### config.mk
export PLATFORM = ihp-sg13g2
export DESIGN_NAME = pslip_grant_arb
export DESIGN_NICKNAME = d
export VERILOG_FILES = /design/src/rtl/pslip_grant_arb.sv
export SDC_FILE = /design/constraint.sdc
export NUM_CORES = 1
export LEC_CHECK = 0
export ABC_CLOCK_PERIOD_IN_PS = 2900
export BUFFER_PORTS_ARGS = -buffer_cell sg13g2_buf_2
export CAP_MARGIN = 10
export CORE_UTILIZATION = 30
export DETAILED_ROUTE_END_ITERATION = 16
export PLACE_DENSITY_LB_ADDON = 0.25
export SETUP_SLACK_MARGIN = 0.02
export SYNTH_ARGS = -nofsm -noshare
export SYNTH_HDL_FRONTEND = slang
export SYNTH_SLANG_ARGS = --single-unit
export TNS_END_PERCENT = 30
### constraint.sdc
create_clock -name clk -period 2.9 [get_ports clk]
set_input_delay 0.29 -clock clk [delete_from_list [all_inputs] [get_ports clk]]
set_output_delay 0.29 -clock clk [all_outputs]
set_load 0.05 [all_outputs]
### src/rtl/pslip_grant_arb.sv
// pSLIP output-port grant arbiter.
// Round-robin grant per priority with grant/accept iterations.
module pslip_grant_arb #(
  parameter int N        = 16,
  parameter int P        = 16,
  parameter int MAX_ITER = 4
) (
  input  logic                 clk,
  input  logic                 rst_n,
  input  logic                 start,
  input  logic [N-1:0]         req_in,
  input  logic [$clog2(P)-1:0] pri_in,
  output logic                 gnt_valid,
  output logic [N-1:0]         gnt_onehot,
  output logic [$clog2(P)-1:0] gnt_pri,
  input  logic                 acc_valid,
  input  logic                 acc,
  output logic                 busy,
  output logic                 slot_done,
  output logic                 matched,
  output logic [$clog2(N)-1:0] match_idx
);

  localparam int NW = (N > 1) ? $clog2(N) : 1;
  localparam int PW = (P > 1) ? $clog2(P) : 1;
  localparam int IT = (MAX_ITER > 1) ? $clog2(MAX_ITER) : 1;

  typedef enum logic [1:0] {
    S_IDLE,
    S_GRANT,
    S_WAIT,
    S_DONE
  } state_t;

  state_t          state_q, state_d;
  logic [IT-1:0]   iter_q, iter_d;
  logic [NW-1:0]   gnt_q, gnt_d;
  logic [PW-1:0]   gpri_q, gpri_d;
  logic            matched_q, matched_d;
  logic [NW-1:0]   midx_q, midx_d;
  logic [NW-1:0]   ptr_q [P];
  logic            ptr_we;
  logic [NW-1:0]   ptr_nxt;

  logic [NW-1:0]   cur_ptr;
  logic            pick_ok;
  logic [NW-1:0]   pick_idx;
  logic [NW:0]     scan;

  assign cur_ptr = ptr_q[pri_in];

  // Scan from the pointer upward, wrapping explicitly at N.
  always_comb begin
    pick_ok  = 1'b0;
    pick_idx = '0;
    scan     = '0;
    for (int k = 0; k < N; k++) begin
      scan = {1'b0, cur_ptr} + (NW+1)'(k);
      if (scan >= (NW+1)'(N))
        scan = scan - (NW+1)'(N);
      if (!pick_ok && req_in[scan[NW-1:0]]) begin
        pick_ok  = 1'b1;
        pick_idx = scan[NW-1:0];
      end
    end
  end

  assign ptr_nxt = (gnt_q == NW'(N-1)) ? '0
                 : gnt_q + NW'(1);

  always_comb begin
    state_d   = state_q;
    iter_d    = iter_q;
    gnt_d     = gnt_q;
    gpri_d    = gpri_q;
    matched_d = matched_q;
    midx_d    = midx_q;
    ptr_we    = 1'b0;
    unique case (state_q)
      S_IDLE: begin
        if (start) begin
          state_d   = S_GRANT;
          matched_d = 1'b0;
          midx_d    = '0;
          iter_d    = '0;
        end
      end
      S_GRANT: begin
        if (pri_in == '0 || req_in == '0 || !pick_ok) begin
          state_d   = S_DONE;
          matched_d = 1'b0;
        end else begin
          gnt_d   = pick_idx;
          gpri_d  = pri_in;
          state_d = S_WAIT;
        end
      end
      S_WAIT: begin
        if (acc_valid) begin
          if (acc) begin
            matched_d = 1'b1;
            midx_d    = gnt_q;
            ptr_we    = (iter_q == '0);
            state_d   = S_DONE;
          end else if (iter_q == IT'(MAX_ITER-1)) begin
            state_d = S_DONE;
          end else begin
            iter_d  = iter_q + IT'(1);
            state_d = S_GRANT;
          end
        end
      end
      S_DONE: begin
        state_d = S_IDLE;
      end
      default: begin
        state_d = S_IDLE;
      end
    endcase
  end

  always_ff @(posedge clk or negedge rst_n) begin
    if (!rst_n) begin
      state_q   <= S_IDLE;
      iter_q    <= '0;
      gnt_q     <= '0;
      gpri_q    <= '0;
      matched_q <= 1'b0;
      midx_q    <= '0;
    end else begin
      state_q   <= state_d;
      iter_q    <= iter_d;
      gnt_q     <= gnt_d;
      gpri_q    <= gpri_d;
      matched_q <= matched_d;
      midx_q    <= midx_d;
    end
  end

  always_ff @(posedge clk or negedge rst_n) begin
    if (!rst_n) begin
      for (int p = 0; p < P; p++)
        ptr_q[p] <= '0;
    end else if (ptr_we) begin
      ptr_q[gpri_q] <= ptr_nxt;
    end
  end

  assign gnt_valid  = (state_q == S_WAIT);
  assign gnt_onehot = gnt_valid ? (N'(1) << gnt_q)
                                : '0;
  assign gnt_pri    = gpri_q;
  assign busy       = (state_q != S_IDLE);
  assign slot_done  = (state_q == S_DONE);
  assign matched    = matched_q;
  assign match_idx  = midx_q;

endmodule

==> impl_metrics.yaml, run 1 <==
worst_setup_path:
  timing.rr.start: "ptr_q[36]$_DFFE_PN0P_"
  crit_fanout: 7
  crit_required_ns: 3.06
  cp-end-kind: "flip-flop"
  start_kind: "input pin"
  r2r_setup_slack_ns: 0.33
  r2r_end: "gnt_q[1]$_DFFE_PN0P_"
  arrival_ns: 2.78
  r2r_cells: 16
  crit_type: "input pin to flip-flop"
sta:
  clock-skew-final_ns: 0.00606
  worst-slew-pin-transition_ns: 0.415
  fin_crit_sh_pct: 90.3
  hold_viol: 0
  setup_violations: 0
  hold-worst-slack_ns: 0.208
  drv_slew: 0
  max_freq_mhz: 382
  finalWorstPathRequiredPeriod_ns: 2.62
  rsz0062_at_grt: "false"
  relSlewSlack_pct: 83.4
  drv_fanout: 1
floorplanning:
  ios: 53
  rows: 52
  start_util_pct: 30.4
  die-area_mm2: 0.0548
  dieWidth_um: 234
  tap_cells: 0
  core_mm2: 0.0391
  dieHeight_um: 234
route:
  drt-total-wl_um: 28300
  route.vias.total: 6029
  drcViolationCount: 0
  drt_first_iter_violations: 408
  viasPerCell: 6.63
  wl_per_cell_um: 31.1
  dr.pass1.iters: 4
  ant_nets: 0
clock_tree:
  clk_pin_slew_worst_paths_ns: 0.03
  numCtsBuffers: 17
  root_buffer: "buf_8"
  cts_setup_buffers: 0
  worstSkewPairLatency_ns: 0.29
  post_cts_resized: 0
  clk_path_buf_depth: 2
  holdBufCountCts: 0
  ctsHtreeMaxLevel: 4
  clkSinkCount: 81
  cts_tree: "built"
power_and_ir_drop:
  intPower_w: 0.00427
  p_switching_w: 0.00234
  total_power_w: 0.00661
  power.density_mw_per_mm2: 477
  p_leak_nw: 1640
  irDropWorstVdd_uv: 5980
  pwr-share-clk_pct: 18.5
  comb_power_share_pct: 48.3
  sw_frac_of_total_pct: 35.4
  sequentialPowerShare_pct: 33.2
run_status:
  violations: "fanout limit"
  outcome: "finished, violations left"
final_layout:
  layout.cells.non_filler: 909
  synthToLayoutAreaGrowth_pct: 16.5
  layout_commonest_cell: "buf_1"
  seq_area_mm2: 0.00397
  final_layout_size_suffix_gt1_share_pct: 10.8
  final_net_count: 921
  fill_cells: 2557
  multi_input_area_mm2: 0.00710
  final_cell_mix: "142 x buf_1, 112 x mux2_1, 81 x dfrbpq_1, 68 x buf_2, 60 x o21ai_1"
  antennaDiodeCount: 0
logic_synthesis:
  ys_warn_count: 1
  synth_area_mm2: 0.0119
  synth_fp_nets: 757
  avgSynthCellArea_um2: 16.2
  ys_seq_area_share_pct: 33.4
  ys_ff_latch: 81
  synth_cell_types: 33
  syn_inst: 732
placement:
  placed_cells: 877
  dp_hpwl_um: 23200
  port-buffer-count: 52
  gp_congestion: 0.471
global_routing:
  grt_pass1_vias: 6331
  grt_pass1_wl_um: 43900
  antenna_found_initial: 0
  track_usage_pct: 6.89
  globalRoute.totalOverflow: 0
  grt_max_degree: 17
worst_hold_path:
  hold_path_class: "input pin to asynchronous set/reset pin"
job:
  drv_cap: 0
==> layer usage <==
| metal | routed length (um) | vias up | GRT usage (%) |
|---|---|---|---|
| Metal5 | 0 | - | 0 |
| Metal4 | 878 | 0 | 0 |
| Metal3 | 12200 | 130 | 10.6 |
| Metal2 | 15200 | 2829 | 17.7 |
| Metal1 | - | 3070 | - |
==> layout make-up <==
type | count | area share [%]
Clock buffer | 17 | 5.41
Timing Repair Buffer | 221 | 13.4
Inverter | 18 | 0.720
Sequential cell | 81 | 28.6
Clock inverter | 15 | 0.589
Multi-Input combinational cell | 557 | 51.3
==> cell usage after synthesis <==
library cell  number  area (um2)
a21o_1            14         178
a21oi_1           29         263
a221oi_1           9         131
a22oi_1           25         271
and2_1            22         200
and3_1             3        38.1
and4_1             2        29.0
buf_1             52         377
buf_16             2        90.7
buf_2             14         127
buf_4              7         102
buf_8              1        23.6
dfrbpq_1          81        3970
inv_1             17        92.5
inv_2              1        7.26
mux2_1           112        2030
mux4_1            30        1140
nand2_1           56         406
nand2_2            1        10.9
nand2b_1          30         272
nand3_1           29         263
nand3b_1          10         127
nand4_1            9        98.0
nor2_1            42         305
nor2b_1           14         127
nor3_1            21         191
nor4_1             8        87.1
o21ai_1           60         544
or2_1             10        90.7
or3_1              7        88.9
or4_1              3        43.5
xnor2_1           10         145
xor2_1             1        14.5
==> how the worst max path moves through the flow <==
stage | start | endpoint | slack [ns]
detailed placement | pri_in[1] | gnt_q[1]$_DFFE_PN0P_ | -0.02
global route | pri_in[1] | gnt_q[1]$_DFFE_PN0P_ | 0.11
CTS | pri_in[1] | gnt_q[1]$_DFFE_PN0P_ | 0.32
global placement | pri_in[0] | gnt_q[3]$_DFFE_PN0P_ | 0.02
floorplan | pri_in[0] | gnt_q[1]$_DFFE_PN0P_ | 0.22
finish | pri_in[1] | gnt_q[1]$_DFFE_PN0P_ | 0.28
==> logic make-up (layout without fill, tap and decap cells) <==
kind of cell	count (synthesis)	after routing	share of synthesized area (%)
AND/OR/NAND/NOR	267	267	20.0
multiplexers	142	142	26.7
AO/OA/AOI/OAI	137	137	11.7
buffers and inverters	94	271	6.90
flip-flops	81	81	33.4
XOR/XNOR	11	11	1.34
==> registers in the layout (all words and copies together) (netlist names) <==
| signal | count |
|---|---|
| gnt_q | 4 |
| state_q | 2 |
| match_idx | 4 |
| ptr_q | 64 |
| gnt_pri | 4 |
| iter_q | 2 |
| matched | 1 |
==> power by group through the flow <==
stage / logic, W / clock network [W] / registers, W
floorplan: 0.00211 / 0 / 0.00222
global placement: 0.00318 / 0 / 0.00221
detailed placement: 0.00317 / 0 / 0.00221
CTS: 0.00318 / 0.00124 / 0.00220
global route: 0.00350 / 0.00129 / 0.00223
finish: 0.00319 / 0.00122 / 0.00219
==> metrics by stage <==
stage | cell area, um2 | utilization (%) | worst slack [ns] | TNS (ns)
2_1_floorplan | 11900 | - | 0.216 | 0
3_3_place_gp | 13000 | 33.3 | 0.0163 | 0
3_5_place_dp | 13000 | 33.3 | -0.0205 | -0.0347
4_1_cts | 13900 | 35.5 | 0.321 | 0
5_1_grt | 13900 | 35.5 | 0.111 | 0
6_report | 13900 | 35.5 | 0.283 | 0
==> critical path: stages <==
cell and delay [ns]:
buf_2 0.12, buf_4 0.17, mux4_1 0.15, mux4_1 0.31
buf_2 0.21, buf_1 0.13, mux2_1 0.17, mux2_1 0.14
and2_1 0.08, or4_1 0.17, nor2_1 0.09, o21ai_1 0.08
or3_1 0.16, buf_1 0.12, nor3_1 0.15, a21o_1 0.14
a22oi_1 0.07, o21ai_1 0.04
No activity file was read; power rests on OpenSTA's default activity.
==> run 2, diff against run 1 <==
Settings changed: ABC_AREA set to 0, CORE_UTILIZATION 30 to 40.
==> run 2 against run 1 <==
Effect of this change:
- the flow still finishes with violations (fanout limit)
- first-iteration DRC count increased by 5.1%
- final cell count decreased by 6.8%
- combinational power decreased by 6.3%
- utilization increased by 10 points
- sequential power about the same
- hold slack improved by 0.021 ns
- non-clock buffer count decreased by 62
- worst setup slack got worse by 0.035 ns
- critical path type unchanged
- largest cell class unchanged
==> impl_metrics.yaml, run 2 (synthesis gave the netlist of run 1 again) <==
clock_tree:
  post_cts_resized: 0
  ctsHtreeMaxLevel: 4
  clkSinkCount: 81
  root_buffer: "buf_8"
  worstSkewPairLatency_ns: 0.29
  clk_path_buf_depth: 2
  numCtsBuffers: 17
  clk_pin_slew_worst_paths_ns: 0.03
  cts_tree: "built"
  holdBufCountCts: 0
  cts_setup_buffers: 0
placement:
  placed_cell_area_mm2: 0.0125
  port-buffer-count: 52
  gp_congestion: 0.528
  dp_slack_ns: 0.00328
  dp_hpwl_um: 22200
sta:
  max_freq_mhz: 377
  tns_ns: 0
  worst-slew-pin-transition_ns: 0.485
  drv_slew: 0
  timing.final.ws_setup_ns: 0.248
  setup_violations: 0
  hold-worst-slack_ns: 0.229
  hold_viol: 0
  relSlewSlack_pct: 80.7
  clock-skew-final_ns: 0.00569
  fin_crit_sh_pct: 91.5
  drv_fanout: 1
  rsz0062_at_grt: "false"
  finalWorstPathRequiredPeriod_ns: 2.65
floorplanning:
  die-area_mm2: 0.0430
  ios: 53
  start_util_pct: 40.7
  dieWidth_um: 207
  core_mm2: 0.0292
  tap_cells: 0
  dieHeight_um: 207
  rows: 45
final_layout:
  top_register: "ptr_q"
  fin_util_pct: 45.7
  final_layout_size_suffix_gt1_share_pct: 10.2
  synthToLayoutAreaGrowth_pct: 12.3
  fill_cells: 1730
  seq_area_mm2: 0.00397
  stdcell_area_mm2: 0.0134
  multi_input_area_mm2: 0.00710
  final_net_count: 859
  antennaDiodeCount: 0
  layout_commonest_cell: "mux2_1"
  largest_register_ff_count: 64
  final_cell_mix: "112 x mux2_1, 92 x buf_1, 81 x dfrbpq_1, 61 x buf_2, 60 x o21ai_1"
power_and_ir_drop:
  p_leak_nw: 1070
  sw_frac_of_total_pct: 35.5
  comb_power_share_pct: 46.7
  irDropWorstVdd_uv: 5190
  pwr-share-clk_pct: 18.9
  power.density_mw_per_mm2: 479
  intPower_w: 0.00412
  p_switching_w: 0.00227
  sequentialPowerShare_pct: 34.4
run_status:
  violations: "fanout limit"
  outcome: "finished, violations left"
global_routing:
  antenna_found_initial: 0
  globalRoute.totalOverflow: 0
  grt_max_degree: 17
  grt_pass1_wl_um: 42600
  grt_pass1_vias: 6137
  track_usage_pct: 8.59
route:
  dr.pass1.iters: 5
  drcViolationCount: 0
  viasPerCell: 7.20
  ant_nets: 0
  drt-metal2-wl_um: 14600
  wl_per_cell_um: 32.2
  route.vias.total: 6098
  drt-total-wl_um: 27300
  wl_metal4_um: 1700
  drt_first_iter_violations: 429
  dr_wl_metal3_um: 10900
job:
  drv_cap: 0
worst_setup_path:
  crit_fanout: 8
  arrival_ns: 2.81
  cp-end-kind: "flip-flop"
  crit_required_ns: 3.06
  start_kind: "input pin"
  crit_type: "input pin to flip-flop"
worst_hold_path:
  hold_path_class: "input pin to flip-flop"
==> run 2: per-layer routing <==
metal   GRT usage, %  part of all wire [%]  vias to the layer above
Metal1             -                     -                     2952
Metal2          22.7                    53                     2900
Metal3          12.5                    40                      242
Metal4         0.280                   6.2                        4
Metal5             0                  0.17                        -
==> run 2: power by group through the flow <==
stage / Clock, W / Sequential (W) / Combinational [W]
after floorplan: 0 / 0.00222 / 0.00211
after global placement: 0 / 0.00221 / 0.00291
after detailed placement: 0 / 0.00222 / 0.00294
after CTS: 0.00123 / 0.00220 / 0.00296
after global routing: 0.00127 / 0.00223 / 0.00326
final: 0.00121 / 0.00220 / 0.00299
==> run 2: critical path, cell delays in order <==
cell and delay (ns):
buf_2 0.08, buf_8 0.10, buf_1 0.10, mux4_1 0.25, mux4_1 0.23, buf_1 0.17
buf_1 0.16, nand2b_1 0.08, a22oi_1 0.11, nand2b_1 0.14, nand4_1 0.13, a21oi_1 0.12
o21ai_1 0.10, buf_2 0.14, nor3_1 0.16, buf_1 0.14, o21ai_1 0.07, a22oi_1 0.09
a21oi_1 0.05, o21ai_1 0.10
==> run 2: path summary, 6_finish.rpt <==
check,startpoint,to,slack [ns],cells past startpoint
max in group asynchronous,rst_n,match_idx[0]$_DFFE_PN0P_,1.97,4
worst max-delay path,pri_in[0],gnt_q[1]$_DFFE_PN0P_,0.25,20
min in group asynchronous,rst_n,ptr_q[46]$_DFFE_PN0P_,0.38,2
worst max register to register,ptr_q[17]$_DFFE_PN0P_,gnt_q[1]$_DFFE_PN0P_,0.30,16
worst min-delay path,acc_valid,state_q[0]$_DFFE_PN0P_,0.23,3
worst min register to register,match_idx[1]$_DFFE_PN0P_,match_idx[1]$_DFFE_PN0P_,0.29,2
==> run 2: layout make-up <==
| type | instances | area share (%) |
|---|---|---|
| clock buffers | 17 | 5.61 |
| clock inverters | 15 | 0.611 |
| inverters | 18 | 0.747 |
| multi-input cells | 557 | 53.2 |
| flip-flops and latches | 81 | 29.7 |
| repair buffers | 159 | 10.1 |
==> run 2: metrics by stage <==
stage / power (W) / std cells
after floorplan: 0.00433 / 732
after global placement: 0.00513 / 815
after detailed placement: 0.00516 / 815
after CTS: 0.00639 / 847
after global routing: 0.00676 / 847
final: 0.00640 / 847
==> run 3, diff against run 2 <==
Settings changed: ABC_AREA 0 to 1, GPL_TIMING_DRIVEN set to 0.
==> run 3 against run 2 <==
Effect of this change:
- the flow finishes with violations (fanout limit, setup timing)
- flip-flop and latch count stayed put
- synthesized area fell by 14%
- total power fell by 7.8%
- clock power is essentially flat
- largest power group unchanged
- non-clock buffer count is 64 higher
- worst setup slack worse by 0.26 ns
==> impl_metrics.yaml, run 3 <==
route:
  drcViolationCount: 0
  viasPerCell: 6.01
  dr.pass1.iters: 4
  wl_metal4_um: 1200
  drt-total-wl_um: 26200
  ant_nets: 0
  drt_first_iter_violations: 381
  wl_per_cell_um: 25.2
  drt-metal2-wl_um: 12400
  route.vias.total: 6234
  dr_wl_metal3_um: 12500
power_and_ir_drop:
  p_switching_w: 0.00212
  comb_power_share_pct: 42.2
  sw_frac_of_total_pct: 35.9
  p_leak_nw: 796
  pwr-share-clk_pct: 20.8
  sequentialPowerShare_pct: 36.9
  intPower_w: 0.00378
  power.density_mw_per_mm2: 449
  irDropWorstVdd_uv: 43800
placement:
  port-buffer-count: 49
  dp_slack_ns: -1.08
  gp_congestion: 0.551
  dp_hpwl_um: 19000
  placed_cell_area_mm2: 0.0109
logic_synthesis:
  synth-compound-area-share_pct: 12.5
  syn_inst: 811
  synth_comb_area_leader: "simple AND/OR/NAND/NOR gates"
  synth_cell_types: 31
  ys_warn_count: 1
  yosysTopAreaCell: "dfrbpq_1"
  yosys-top-cells-area: "dfrbpq_1 39%, nand2_1 16%, o21ai_1 7.9%"
  ys_seq_area_share_pct: 39.0
  ys_ff_latch: 81
  synthTopCellsByCount: "230 x nand2_1, 89 x o21ai_1, 81 x dfrbpq_1, 77 x nand3_1, 69 x nor2_1"
  synth_flop_cell: "dfrbpq_1"
  avgSynthCellArea_um2: 12.6
  muxShareOfSynthArea_pct: 0.356
  synth_xor_area_share_pct: 1.57
  synth_top_area_share_pct: 39.0
  synth_area_mm2: 0.0102
  synth-simple-area-share_pct: 39.8
  yosysMostFrequentCell: "nand2_1"
  synth_fp_nets: 836
final_layout:
  final_cell_mix: "216 x nand2_1, 131 x buf_1, 89 x o21ai_1, 81 x dfrbpq_1, 77 x nand3_1"
  top_register: "ptr_q"
  fin_util_pct: 53.3
  layout_commonest_cell: "nand2_1"
  final_net_count: 1050
  synthToLayoutAreaGrowth_pct: 29.0
  largest_register_ff_count: 64
  final_layout_size_suffix_gt1_share_pct: 17.1
  antennaDiodeCount: 0
  stdcell_area_mm2: 0.0131
floorplanning:
  ios: 53
  dieHeight_um: 195
  die-area_mm2: 0.0379
  rows: 41
  tap_cells: 0
  dieWidth_um: 195
  start_util_pct: 41.4
  core_mm2: 0.0246
clock_tree:
  clkSinkCount: 81
  numCtsBuffers: 17
  root_buffer: "buf_8"
  holdBufCountCts: 0
  clk_path_buf_depth: 2
  clk_pin_slew_worst_paths_ns: 0.03
  ctsHtreeMaxLevel: 4
  cts_tree: "built"
  worstSkewPairLatency_ns: 0.29
global_routing:
  globalRoute.totalOverflow: 0
  grt_pass1_vias: 6230
  antenna_found_initial: 0
  track_usage_pct: 8.94
  grt_max_degree: 17
  grt_pass1_wl_um: 39700
sta:
  setup_violations: 3
  rsz0062_at_grt: "true"
  finalWorstPathRequiredPeriod_ns: 2.91
  clock-skew-final_ns: 0.00449
  max_freq_mhz: 344
  fin_crit_sh_pct: 100
  hold_viol: 0
  drv_fanout: 1
  drv_slew: 0
  worst-slew-pin-transition_ns: 0.428
  relSlewSlack_pct: 82.9
  timing.final.ws_setup_ns: -0.00809
worst_setup_path:
  cpMaxStageDelayCell: "mux2_1"
  cp-end-kind: "flip-flop"
  crit_fanout: 8
  start_kind: "input pin"
  crit_type: "input pin to flip-flop"
  cpPeakStageDelay_ns: 0.16
  cp_common_cell: "buf_1"
  arrival_ns: 3.08
  crit_required_ns: 3.08
worst_hold_path:
  hold_path_class: "input pin to flip-flop"
run_status:
  outcome: "finished, violations left"
  violations: "fanout limit, setup timing"
job:
  drv_cap: 0
run 3: final timing paths:
path / startpoint / to / slack [ns] / depth (start not counted)
worst max register to register: ptr_q[60]$_DFFE_PN0P_ / gnt_q[2]$_DFFE_PN0P_ / 0.10 / 33
worst max-delay path: pri_in[2] / gnt_q[1]$_DFFE_PN0P_ / -0.008 / 32
min in group asynchronous: rst_n / ptr_q[55]$_DFFE_PN0P_ / 0.37 / 2
max in group asynchronous: rst_n / state_q[0]$_DFFE_PN0P_ / 1.98 / 4
worst min register to register: ptr_q[0]$_DFFE_PN0P_ / ptr_q[0]$_DFFE_PN0P_ / 0.29 / 2
worst min-delay path: acc_valid / state_q[0]$_DFFE_PN0P_ / 0.25 / 3
run 3: layout make-up:
type | count | area, um2
Buffer | 28 | 437
Clock buffer | 17 | 749
Clock inverter | 15 | 81.6
Fill cell | 1441 | 11500
Inverter | 60 | 368
Multi-Input combinational cell | 642 | 5660
Sequential cell | 81 | 3970
Timing Repair Buffer | 195 | 1870
run 3: per-stage QoR:
step | hold slack [ns] | total power (W) | setup TNS [ns] | instances
after global routing | 0.248 | 0.00622 | -0.617 | 1038
after CTS | 0.242 | 0.00571 | 0 | 1006
after detailed placement | 0.280 | 0.00427 | -4.15 | 900
after global placement | 0.275 | 0.00419 | -1.86 | 860
final | 0.252 | 0.00590 | -0.0120 | 1038
after floorplan | 0.266 | 0.00365 | 0 | 811
run 3: power by group through the flow:
stage	clock network [W]	registers [W]	logic (W)
final	0.00123	0.00218	0.00249
after global routing	0.00129	0.00221	0.00273
after CTS	0.00124	0.00218	0.00229
after detailed placement	0	0.00219	0.00208
after global placement	0	0.00219	0.00201
after floorplan	0	0.00223	0.00142
run 3: kinds of logic (layout without fill, tap and decap cells):
| group | after synthesis | after routing |
|---|---|---|
| AOI/OAI and AO/OA | 136 | 136 |
| xor gates and xnor gates | 11 | 11 |
| buffers and inverters | 88 | 315 |
| DFF | 81 | 81 |
| muxes | 2 | 2 |
| and+or+nand+nor | 493 | 493 |
run 3: routing by layer:
layer / global-route usage (%) / vias up / part of all wire [%]
Metal1: - / 3173 / -
Metal2: 20.2 / 2850 / 47
Metal3: 15.7 / 207 / 48
Metal4: 0.301 / 4 / 4.6
Metal5: 0 / - / 0.084
run 3: timing repair:
item                                    CTS  global route
hold endpoints to repair                  0             0
resized for setup                        45            54
endpoints found under the setup margin    4             4
setup buffers                            74            35
pin swaps                                24            43
run 3: worst max-delay path: cells and delay by family:
kind	cells	cell delay (ns)
xor+xnor	1	0.12
compound gates	3	0.45
simple gates	9	0.74
buf+inv	18	1.33
mux	1	0.16
